## src/rtl/post_mux_pkg.sv

```systemverilog
// Shared types for the post-mux index sequencer: FSM state encoding and
// the run-mode encoding used when the wrap feature is built in.
package post_mux_pkg;

  typedef enum logic [1:0] {
    IDLE = 2'd0,
    RUN  = 2'd1,
    DONE = 2'd2
  } post_mux_seq_state_t;

  localparam logic PM_MODE_ONESHOT = 1'b0;
  localparam logic PM_MODE_WRAP    = 1'b1;

endpackage

```

## src/rtl/post_mux_sequencer.sv

```systemverilog
// Post-mux select sequencer: walks out_counter from START to a run-time last
// index in STEP increments. Define POST_MUX_SEQ_WRAP_EN for wrap mode + wrap_count.
module post_mux_sequencer
  import post_mux_pkg::*;
#(
  parameter int WIDTH  = 7,
  parameter int START  = 1,
  parameter int STEP   = 1,
  parameter int WRAP_W = 8
) (
  input  logic              clk,
  input  logic              reset,
  input  logic              start,
  input  logic              enable,
  input  logic              abort,
  input  logic [WIDTH-1:0]  cfg_last,
`ifdef POST_MUX_SEQ_WRAP_EN
  input  logic              mode,
  output logic [WRAP_W-1:0] wrap_count,
`endif
  output logic [WIDTH-1:0]  out_counter,
  output logic              busy,
  output logic              finished,
  output logic              done
);

  localparam logic [WIDTH-1:0] START_V = WIDTH'(START);
  localparam logic [WIDTH:0]   STEP_V  = (WIDTH+1)'(STEP);

  post_mux_seq_state_t r_state;
  logic [WIDTH-1:0]    r_cnt;
  logic [WIDTH-1:0]    r_last;
  logic                r_busy;
  logic                r_fin;
  logic                r_done;

  logic [WIDTH:0]      w_sum;
  logic [WIDTH-1:0]    w_next;
  logic [WIDTH-1:0]    w_cfg_last;

`ifdef POST_MUX_SEQ_WRAP_EN
  logic                r_mode;
  logic [WRAP_W-1:0]   r_wrap;
`else
  // WRAP_W only sizes the wrap counter; nothing to build without the feature.
  if (WRAP_W > 0) begin : g_no_wrap
  end
`endif

  // One extra bit on the sum so the clamp sees overflow past 2^WIDTH.
  assign w_sum      = {1'b0, r_cnt} + STEP_V;
  assign w_next     = (w_sum > {1'b0, r_last}) ? r_last : w_sum[WIDTH-1:0];
  assign w_cfg_last = (cfg_last < START_V) ? START_V : cfg_last;

  always_ff @(posedge clk or posedge reset) begin
    if (reset) begin
      r_state <= IDLE;
      r_cnt   <= START_V;
      r_last  <= START_V;
      r_busy  <= 1'b0;
      r_fin   <= 1'b0;
      r_done  <= 1'b0;
`ifdef POST_MUX_SEQ_WRAP_EN
      r_mode  <= PM_MODE_ONESHOT;
      r_wrap  <= '0;
`endif
    end else begin
      r_done <= 1'b0;
      if (abort) begin
        r_state <= IDLE;
        r_cnt   <= START_V;
        r_busy  <= 1'b0;
        r_fin   <= 1'b0;
      end else begin
        case (r_state)
          IDLE, DONE: begin
            if (start) begin
              r_state <= RUN;
              r_cnt   <= START_V;
              r_last  <= w_cfg_last;
              r_busy  <= 1'b1;
              r_fin   <= 1'b0;
`ifdef POST_MUX_SEQ_WRAP_EN
              r_mode  <= mode;
              r_wrap  <= '0;
`endif
            end
          end
          RUN: begin
            if (enable) begin
              if (r_cnt != r_last) begin
                r_cnt <= w_next;
`ifdef POST_MUX_SEQ_WRAP_EN
              end else if (r_mode == PM_MODE_WRAP) begin
                r_cnt  <= START_V;
                r_done <= 1'b1;
                if (r_wrap != '1) r_wrap <= r_wrap + 1'b1;
`endif
              end else begin
                r_state <= DONE;
                r_busy  <= 1'b0;
                r_fin   <= 1'b1;
                r_done  <= 1'b1;
              end
            end
          end
          default: begin
            r_state <= IDLE;
            r_busy  <= 1'b0;
          end
        endcase
      end
    end
  end

  assign out_counter = r_cnt;
  assign busy        = r_busy;
  assign finished    = r_fin;
  assign done        = r_done;
`ifdef POST_MUX_SEQ_WRAP_EN
  assign wrap_count  = r_wrap;
`endif

endmodule

```

## config.mk

```make
export PLATFORM = ihp-sg13g2
export DESIGN_NAME = post_mux_sequencer
export DESIGN_NICKNAME = d
export VERILOG_FILES = /design/src/rtl/post_mux_pkg.sv /design/src/rtl/post_mux_sequencer.sv
export SDC_FILE = /design/constraint.sdc
export NUM_CORES = 1
export LEC_CHECK = 0
export ABC_AREA = 0
export ABC_CLOCK_PERIOD_IN_PS = 1800
export BUFFER_PORTS_ARGS = -buffer_cell sg13g2_buf_2
export CORE_MARGIN = 24
export CORE_UTILIZATION = 40
export CTS_CLUSTER_SIZE = 8
export DETAILED_ROUTE_END_ITERATION = 8
export PLACE_DENSITY = 0.66
export SLEW_MARGIN = 20
export SYNTH_ARGS = -nofsm -noshare
export SYNTH_HDL_FRONTEND = slang
export SYNTH_SLANG_ARGS = --single-unit
```

## constraint.sdc

```tcl
create_clock -name clk -period 1.8 [get_ports clk]
set_input_delay 0.27 -clock clk [delete_from_list [all_inputs] [get_ports clk]]
set_output_delay 0.27 -clock clk [all_outputs]
set_load 0.03 [all_outputs]
```

==> reports/qor.yml, run 1 <==
status: "complete, no violations"
cts_setup_buffers: 0
crit_required_ns: 1.85
crit_chain: "nand3b_1 > buf_4 > nor3_2 > buf_1 > a22oi_1 > nand3b_1 > o21ai_1 > buf_1 > a22oi_1 > o21ai_1"
worstHoldEndpoint: "r_state[1]"
coreArea_sq_um: 4960
netlist_instances: 147
worst_pin_slew_ns: 0.430
synth_seq_cells: 18
cts_tree: "built"
fmax_mhz: 653
num_rows: 18
synth_top_area_share_pct: 41.4
reg2reg_from: "out_counter[0]"
routed-via-count: 1098
drc_errors: 0
end_kind: "flip-flop"
grt.total_usage_pct: 4.42
power_density_nw_per_um2: 387
slew_viol_final: 0
synth_area_leaders: "dfrbpq_1 (41%), o21ai_1 (7.7%), nand2_1 (4.8%)"
worstPathArrival_ns: 1.59
ctsHoldBuffers: 0
p_leak_nw: 164
rr_endpoint: "out_counter[4]"
tns_ns: 0
yosysWarnings: 1
grt_pass1_wl_um: 7110
fillerInstances: 317
final_antenna_net_count: 0
antenna_cells: 0
die_h_um: 121
drtPass1Iterations: 4
clock_sinks: 18
drv_fanout: 0
period_needed_ns: 1.53
rrSetupSlack_ns: 0.27
grt-ovfl-total: 0
cp_max_fo: 8
io_pins: 22
yosysSeqAreaShare_pct: 41.4
wire_per_inst_um: 23.5
port_buffers: 21
layout_commonest_cell: "buf_2"
rsz0062_at_grt: "false"
n_tap_cell: 0
setup_viol: 0
cts_inserted_buffers: 5
crit_path_start_kind: "flip-flop"
grt_max_degree: 9
multiInputGateArea_sq_um: 1120
finalCritPeriodShare_pct: 85.0
hold_viol_final: 0
antenna_found_initial: 0
design.die.area_sq_um: 14600
clk_latency_ns: 0.19
layout_common_cells: "buf_2 (21), o21ai_1 (18), dfrbpq_1 (18)"
clock_skew_ns: 0.00385
gp_congestion: 0.495
area_delta_synth_final_pct: 14.5
cp_top_family: "buffers and inverters"
dpl.hpwl_um: 3330
hp-class: "primary input to flip-flop"
place_area_sq_um: 2330
initial_core_util_pct: 42.9
netlist_area_sq_um: 2130
irDropWorstVdd_mv: 3.96
crit_type: "flip-flop to flip-flop"
syn_nets: 159
synth_area_leader_cell: "dfrbpq_1"
yosysUniqueCellTypes: 26
die_w_um: 121
fin_nets: 194
htree_levels: 2
postSynthAreaPerCell_sq_um: 14.5
post_cts_resized: 0
initialDrtViolationCount: 75
routed_via_density: 6.03
slew_headroom_pct: 82.8
worst-path-buf-inv: 3
clock_path_buffers: 2
fin_area_sq_um: 2440
crit_path_top_delay_cell: "dfrbpq_1"
clk_pin_slew_worst_paths_ns: 0.04
cts_root_buf: "buf_4"
first_global_vias: 1143
routed_wl_um: 4270
drive_above_1_share_pct: 16.5
cap_violations: 0
hold_path_depth: 2
worstHoldStart: "abort"
rr_worst_depth: 10
ff_latch_area_sq_um: 882
max_stage_delay_ns: 0.26
[stage by stage]
step	utilization [%]	setup slack [ns]	cells	hold slack [ns]	total power, mW
after floorplan	-	0.286	147	0.287	0.706
after global placement	46.9	0.231	172	0.301	0.746
after detailed placement	46.9	0.197	172	0.304	0.748
after CTS	48.6	0.164	179	0.233	0.949
after global routing	49.2	0.0382	182	0.234	0.994
final	49.2	0.269	182	0.244	0.943
[worst register-to-register path, stage delays in order, from the launching register on]
cell	delay [ns]
dfrbpq_1	0.26
nand3b_1	0.11
buf_4	0.12
nor3_2	0.04
buf_1	0.12
a22oi_1	0.11
nand3b_1	0.12
o21ai_1	0.18
buf_1	0.21
a22oi_1	0.10
o21ai_1	0.05
[Yosys cell counts]
| cell type | n |
|---|---|
| nand2_1 | 14 |
| and2_1 | 6 |
| nor2b_1 | 7 |
| buf_1 | 1 |
| nor3_1 | 6 |
| xnor2_1 | 4 |
| nor2_1 | 12 |
| dfrbpq_1 | 18 |
| nand3b_1 | 4 |
| a221oi_1 | 2 |
| a22oi_1 | 7 |
| or2_2 | 1 |
| buf_4 | 3 |
| o21ai_1 | 18 |
| nand4_1 | 1 |
| mux2_2 | 1 |
| nor3_2 | 1 |
| a21o_1 | 1 |
| nor4_1 | 3 |
| nand3_1 | 4 |
| inv_1 | 13 |
| a21oi_1 | 7 |
| buf_2 | 1 |
| nand2b_1 | 2 |
| mux2_1 | 4 |
| xor2_1 | 6 |
[how the worst max path moves through the flow]
stage,start,to,slack [ns],cells past startpoint
2_1_floorplan,out_counter[1],out_counter[0],0.29,9
3_3_place_gp,out_counter[1],out_counter[2],0.23,9
3_5_place_dp,out_counter[1],out_counter[2],0.20,9
4_1_cts,out_counter[2],out_counter[4],0.16,8
5_1_grt,out_counter[1],out_counter[2],0.04,8
6_report,out_counter[0],out_counter[4],0.27,10
[power by group]
group	internal (mW)	switching [mW]	total (mW)
Combinational	0.0622	0.0714	0.134
Clock	0.105	0.0938	0.199
Sequential	0.582	0.0287	0.611
Total	0.749	0.194	0.943
[final cells by class]
cell class / instances / share of cell area, %
timing repair buffer: 33 / 11.7
sequential: 18 / 36.1
clock inverter: 2 / 0.446
clock buffer: 5 / 2.97
multi-input combinational: 111 / 45.9
inverter: 13 / 2.90
[registers in the layout, indices dropped and copies added (netlist names)]
register	flops
busy	1
r_state	1
done	1
r_last	7
out_counter	7
finished	1
[kinds of logic after synthesis]
family,share of synthesized area (%)
simple gates,25.2
mux,4.34
compound gates,16.2
buf+inv,6.13
xor+xnor,6.81
flops,41.4
[metal layers]
layer	vias to the layer above	share of wire [%]	wire, um	GRT usage [%]
Metal5	-	0.16	7	0
Metal2	479	51	2200	10.9
Metal4	2	2.3	99	0
Metal1	587	-	-	-
Metal3	30	46	1960	7.22
No activity file was read; power rests on OpenSTA's default activity.
==> inputs of run 2 (changes only) <==
RECOVER_POWER = 50   (was default)
==> run 2 against run 1 <==
  * Maximum frequency hardly changed
  * Clock power hardly changed
  * Worst hold slack hardly changed
  * Die area stayed put
  * Combinational power hardly changed
  * Global-route usage stayed put
  * Clock skew hardly changed
  * Critical path depth stayed put
  * Largest cell class unchanged
  * Largest power group unchanged
  * Highest routed layer unchanged
==> reports/qor.yml, run 2 (synthesis gave the netlist of run 1 again) <==
status: "complete, no violations"
antenna_cells: 0
coreArea_sq_um: 4960
period_needed_ns: 1.53
routed_via_density: 6.05
irDropWorstVdd_mv: 2.08
fmax_mhz: 653
worstPathArrival_ns: 1.59
routed-via-count: 1101
clk_latency_ns: 0.19
die_w_um: 121
cts_setup_buffers: 0
first_global_vias: 1143
clock_skew_ns: 0.00385
reg2reg_from: "out_counter[0]"
drv_fanout: 0
p_leak_nw: 163
layout_common_cells: "o21ai_1 (18), dfrbpq_1 (18), buf_2 (16), buf_1 (16), inv_1 (15)"
rr_worst_depth: 10
initialDrtViolationCount: 82
hold_viol_final: 0
initial_core_util_pct: 42.9
htree_levels: 2
drive_above_1_share_pct: 13.7
wire_per_inst_um: 23.4
slew_viol_final: 0
holdWs_ns: 0.243
power_density_nw_per_um2: 388
drtPass1Iterations: 4
postLayoutCoreUtil_pct: 49.0
n_tap_cell: 0
routed_wl_um: 4270
io_pins: 22
grt_max_degree: 9
clk_pin_slew_worst_paths_ns: 0.04
cts_root_buf: "buf_4"
rsz0062_at_grt: "false"
hold_path_depth: 2
worstHoldEndpoint: "r_state[1]"
rr_endpoint: "out_counter[4]"
clock_sinks: 18
antenna_found_initial: 0
worst_pin_slew_ns: 0.430
post_cts_resized: 0
ctsHoldBuffers: 0
fillerInstances: 320
port_buffers: 21
worstSetupStartpoint: "out_counter[0]"
dpl.hpwl_um: 3330
crit_path_top_delay_cell: "dfrbpq_1"
crit_required_ns: 1.85
crit_chain: "nand3b_1 > buf_4 > nor3_2 > buf_1 > a22oi_1 > nand3b_1 > o21ai_1 > buf_1 > a22oi_1 > o21ai_1"
cp_top_family: "buffers and inverters"
cts_inserted_buffers: 5
num_rows: 18
cap_violations: 0
finalCritPeriodShare_pct: 85.0
worst-path-buf-inv: 3
fin_area_sq_um: 2430
cts_tree: "built"
die_h_um: 121
crit_type: "flip-flop to flip-flop"
cp_num_cells: 10
worstHoldStart: "abort"
tns_ns: 0
hp-class: "primary input to flip-flop"
grt.total_usage_pct: 4.42
area_delta_synth_final_pct: 14.0
place_area_sq_um: 2330
final_antenna_net_count: 0
grt_pass1_wl_um: 7110
cp_max_fo: 8
drc_errors: 0
fin_nets: 194
setup_viol: 0
rrSetupSlack_ns: 0.27
crit_path_start_kind: "flip-flop"
gp_congestion: 0.495
end_kind: "flip-flop"
grt-ovfl-total: 0
max_stage_delay_ns: 0.26
slew_headroom_pct: 82.8
design.die.area_sq_um: 14600
clock_path_buffers: 2
[run 2: worst max-delay path by stage]
stage | end | slack [ns]
6_report | out_counter[4] | 0.27
3_3_place_gp | out_counter[2] | 0.23
4_1_cts | out_counter[4] | 0.16
5_1_grt | out_counter[2] | 0.04
3_5_place_dp | out_counter[2] | 0.20
2_1_floorplan | out_counter[0] | 0.29
[run 2: per-stage QoR]
| stage | worst slack [ns] | power (mW) | std cells |
|---|---|---|---|
| 2_1_floorplan | 0.286 | 0.706 | 147 |
| 3_3_place_gp | 0.231 | 0.746 | 172 |
| 3_5_place_dp | 0.197 | 0.748 | 172 |
| 4_1_cts | 0.164 | 0.949 | 179 |
| 5_1_grt | 0.0382 | 0.993 | 182 |
| 6_report | 0.270 | 0.943 | 182 |
[run 2: cell type report]
type | count | area [sq um] | area share (%)
Timing Repair Buffer | 33 | 276 | 11.3
Clock buffer | 5 | 72.6 | 2.99
Multi-Input combinational cell | 111 | 1120 | 46.0
Inverter | 13 | 70.8 | 2.91
Sequential cell | 18 | 882 | 36.3
Clock inverter | 2 | 10.9 | 0.448
[run 2: report_power, final]
| part | internal, mW | total (mW) | switching [mW] |
|---|---|---|---|
| clock | 0.105 | 0.199 | 0.0939 |
| sequential | 0.582 | 0.611 | 0.0287 |
| combinational | 0.0618 | 0.133 | 0.0714 |
| total | 0.749 | 0.943 | 0.194 |
[run 2: per-layer routing]
| metal | part of all wire [%] | track usage (%) | up-vias | wire [um] |
|---|---|---|---|---|
| Metal1 | - | - | 587 | - |
| Metal2 | 51 | 10.9 | 482 | 2190 |
| Metal3 | 46 | 7.22 | 30 | 1960 |
| Metal4 | 2.3 | 0 | 2 | 99 |
| Metal5 | 0.16 | 0 | - | 7 |
==> inputs of run 3 (changes only) <==
CELL_PAD_IN_SITES_DETAIL_PLACEMENT = 0   (was default)
CELL_PAD_IN_SITES_GLOBAL_PLACEMENT = 1   (was default)
PLACE_DENSITY = 0.81   (was 0.66)
==> run 3 against run 2 <==
  * Worst hold slack got worse by 0.012 ns
  * Critical path depth is 1 lower
  * Combinational power hardly changed
  * Clock-buffer cell count stayed put
  * First-iteration DRC count is 51% lower
  * Design area up 0.67%
  * Sequential cell count unchanged
  * Sequential share of layout area down 0.24 points
  * Via count grew 3.8%
  * Global-route usage shrank 0.18 points
  * Final cell count up 1.6%
  * Wire length shrank 3.1%
  * Critical path type unchanged
==> reports/qor.yml, run 3 (synthesis gave the netlist of run 1 again) <==
status: "complete, no violations"
initialDrtViolationCount: 40
die_h_um: 121
num_rows: 18
crit_type: "flip-flop to flip-flop"
drc_errors: 0
crit_required_ns: 1.86
routed_wl_um: 4130
htree_levels: 2
rsz0062_at_grt: "false"
layout_commonest_cell: "buf_1"
final_antenna_net_count: 0
grt_pass1_wl_um: 6720
first_global_vias: 1122
grt.total_usage_pct: 4.24
routed_via_density: 6.18
slew_viol_final: 0
irDropWorstVdd_mv: 3.42
slew_headroom_pct: 81.8
clock_skew_ns: 0.00671
hold_viol_final: 0
setup_viol: 0
cap_violations: 0
finalCritPeriodShare_pct: 92.2
fmax_mhz: 603
routed-via-count: 1143
worstPathArrival_ns: 1.72
port_buffers: 21
clk_pin_slew_worst_paths_ns: 0.04
wire_per_inst_um: 22.3
worst_pin_slew_ns: 0.457
tns_ns: 0
gp_congestion: 0.495
drive_above_1_share_pct: 13.5
ctsHoldBuffers: 0
clk_latency_ns: 0.19
multiInputGateArea_sq_um: 1120
fin_nets: 197
layout_setup_ws_ns: 0.140
cts_inserted_buffers: 5
drv_fanout: 0
end_kind: "flip-flop"
p_leak_nw: 166
place_inst: 172
io_pins: 22
postLayoutCoreUtil_pct: 49.3
dpl.hpwl_um: 3220
hp-class: "primary input to flip-flop"
antenna_cells: 0
layout.cells.non_filler: 185
clock_sinks: 18
drtPass1Iterations: 4
n_tap_cell: 0
cp_max_fo: 8
hold_path_depth: 2
layout_common_cells: "buf_1 (19), o21ai_1 (18), dfrbpq_1 (18)"
design.die.area_sq_um: 14600
area_delta_synth_final_pct: 14.8
die_w_um: 121
period_needed_ns: 1.66
coreArea_sq_um: 4960
ff_latch_area_sq_um: 882
power_density_nw_per_um2: 387
crit_path_start_kind: "flip-flop"
clock_path_buffers: 2
antenna_found_initial: 0
rr_worst_depth: 9
grt_max_degree: 9
initial_core_util_pct: 42.9
fillerInstances: 298
grt-ovfl-total: 0
cts_root_buf: "buf_4"
post-place-ws_ns: 0.131
cts_tree: "built"
[run 3: what timing repair did]
item,in CTS,in global routing
endpoints found under the setup margin,0,4
setup buffers,0,6
gates resized for setup,0,0
[run 3: worst paths after layout]
path | startpoint | endpoint | slack (ns)
setup reg to reg | out_counter[2] | out_counter[2] | 0.14
hold reg to reg | finished | finished | 0.31
setup / recovery | out_counter[2] | out_counter[2] | 0.14
min in group asynchronous | reset | r_last[0] | 0.33
max in group asynchronous | reset | out_counter[4] | 1.16
hold / removal | abort | r_state[1] | 0.23
[run 3: critical path, stage by stage, from the launching register on]
cell,delay [ns]
dfrbpq_1,0.27
nand3b_1,0.22
buf_1,0.13
nor3_2,0.10
mux2_2,0.14
nand3b_1,0.08
o21ai_1,0.27
buf_1,0.19
a22oi_1,0.08
o21ai_1,0.05
[run 3: report_power, final]
part / switching [mW] / total [mW] / internal, mW
sequential: 0.0291 / 0.611 / 0.582
clock: 0.0978 / 0.203 / 0.105
combinational: 0.0711 / 0.133 / 0.0622
[run 3: final cells by class]
| class | instances | area share [%] |
|---|---|---|
| Clock inverter | 2 | 0.445 |
| Inverter | 13 | 2.89 |
| Clock buffer | 5 | 2.97 |
| Timing Repair Buffer | 36 | 11.9 |
| Sequential cell | 18 | 36.0 |
| Multi-Input combinational cell | 111 | 45.7 |
[run 3: routing by layer]
metal / GRT usage (%) / up-vias / wire length (um)
Metal4: 0 / 0 / 214
Metal5: 0 / - / 0
Metal3: 7.52 / 34 / 2040
Metal1: - / 594 / -
Metal2: 9.66 / 515 / 1880
[run 3: stage by stage]
| step | hold WS, ns | cell area, sq um | power [mW] |
|---|---|---|---|
| 2_1_floorplan | 0.287 | 2130 | 0.706 |
| 3_3_place_gp | 0.302 | 2330 | 0.746 |
| 3_5_place_dp | 0.303 | 2330 | 0.748 |
| 4_1_cts | 0.218 | 2410 | 0.955 |
| 5_1_grt | 0.222 | 2450 | 0.995 |
| 6_report | 0.231 | 2450 | 0.947 |
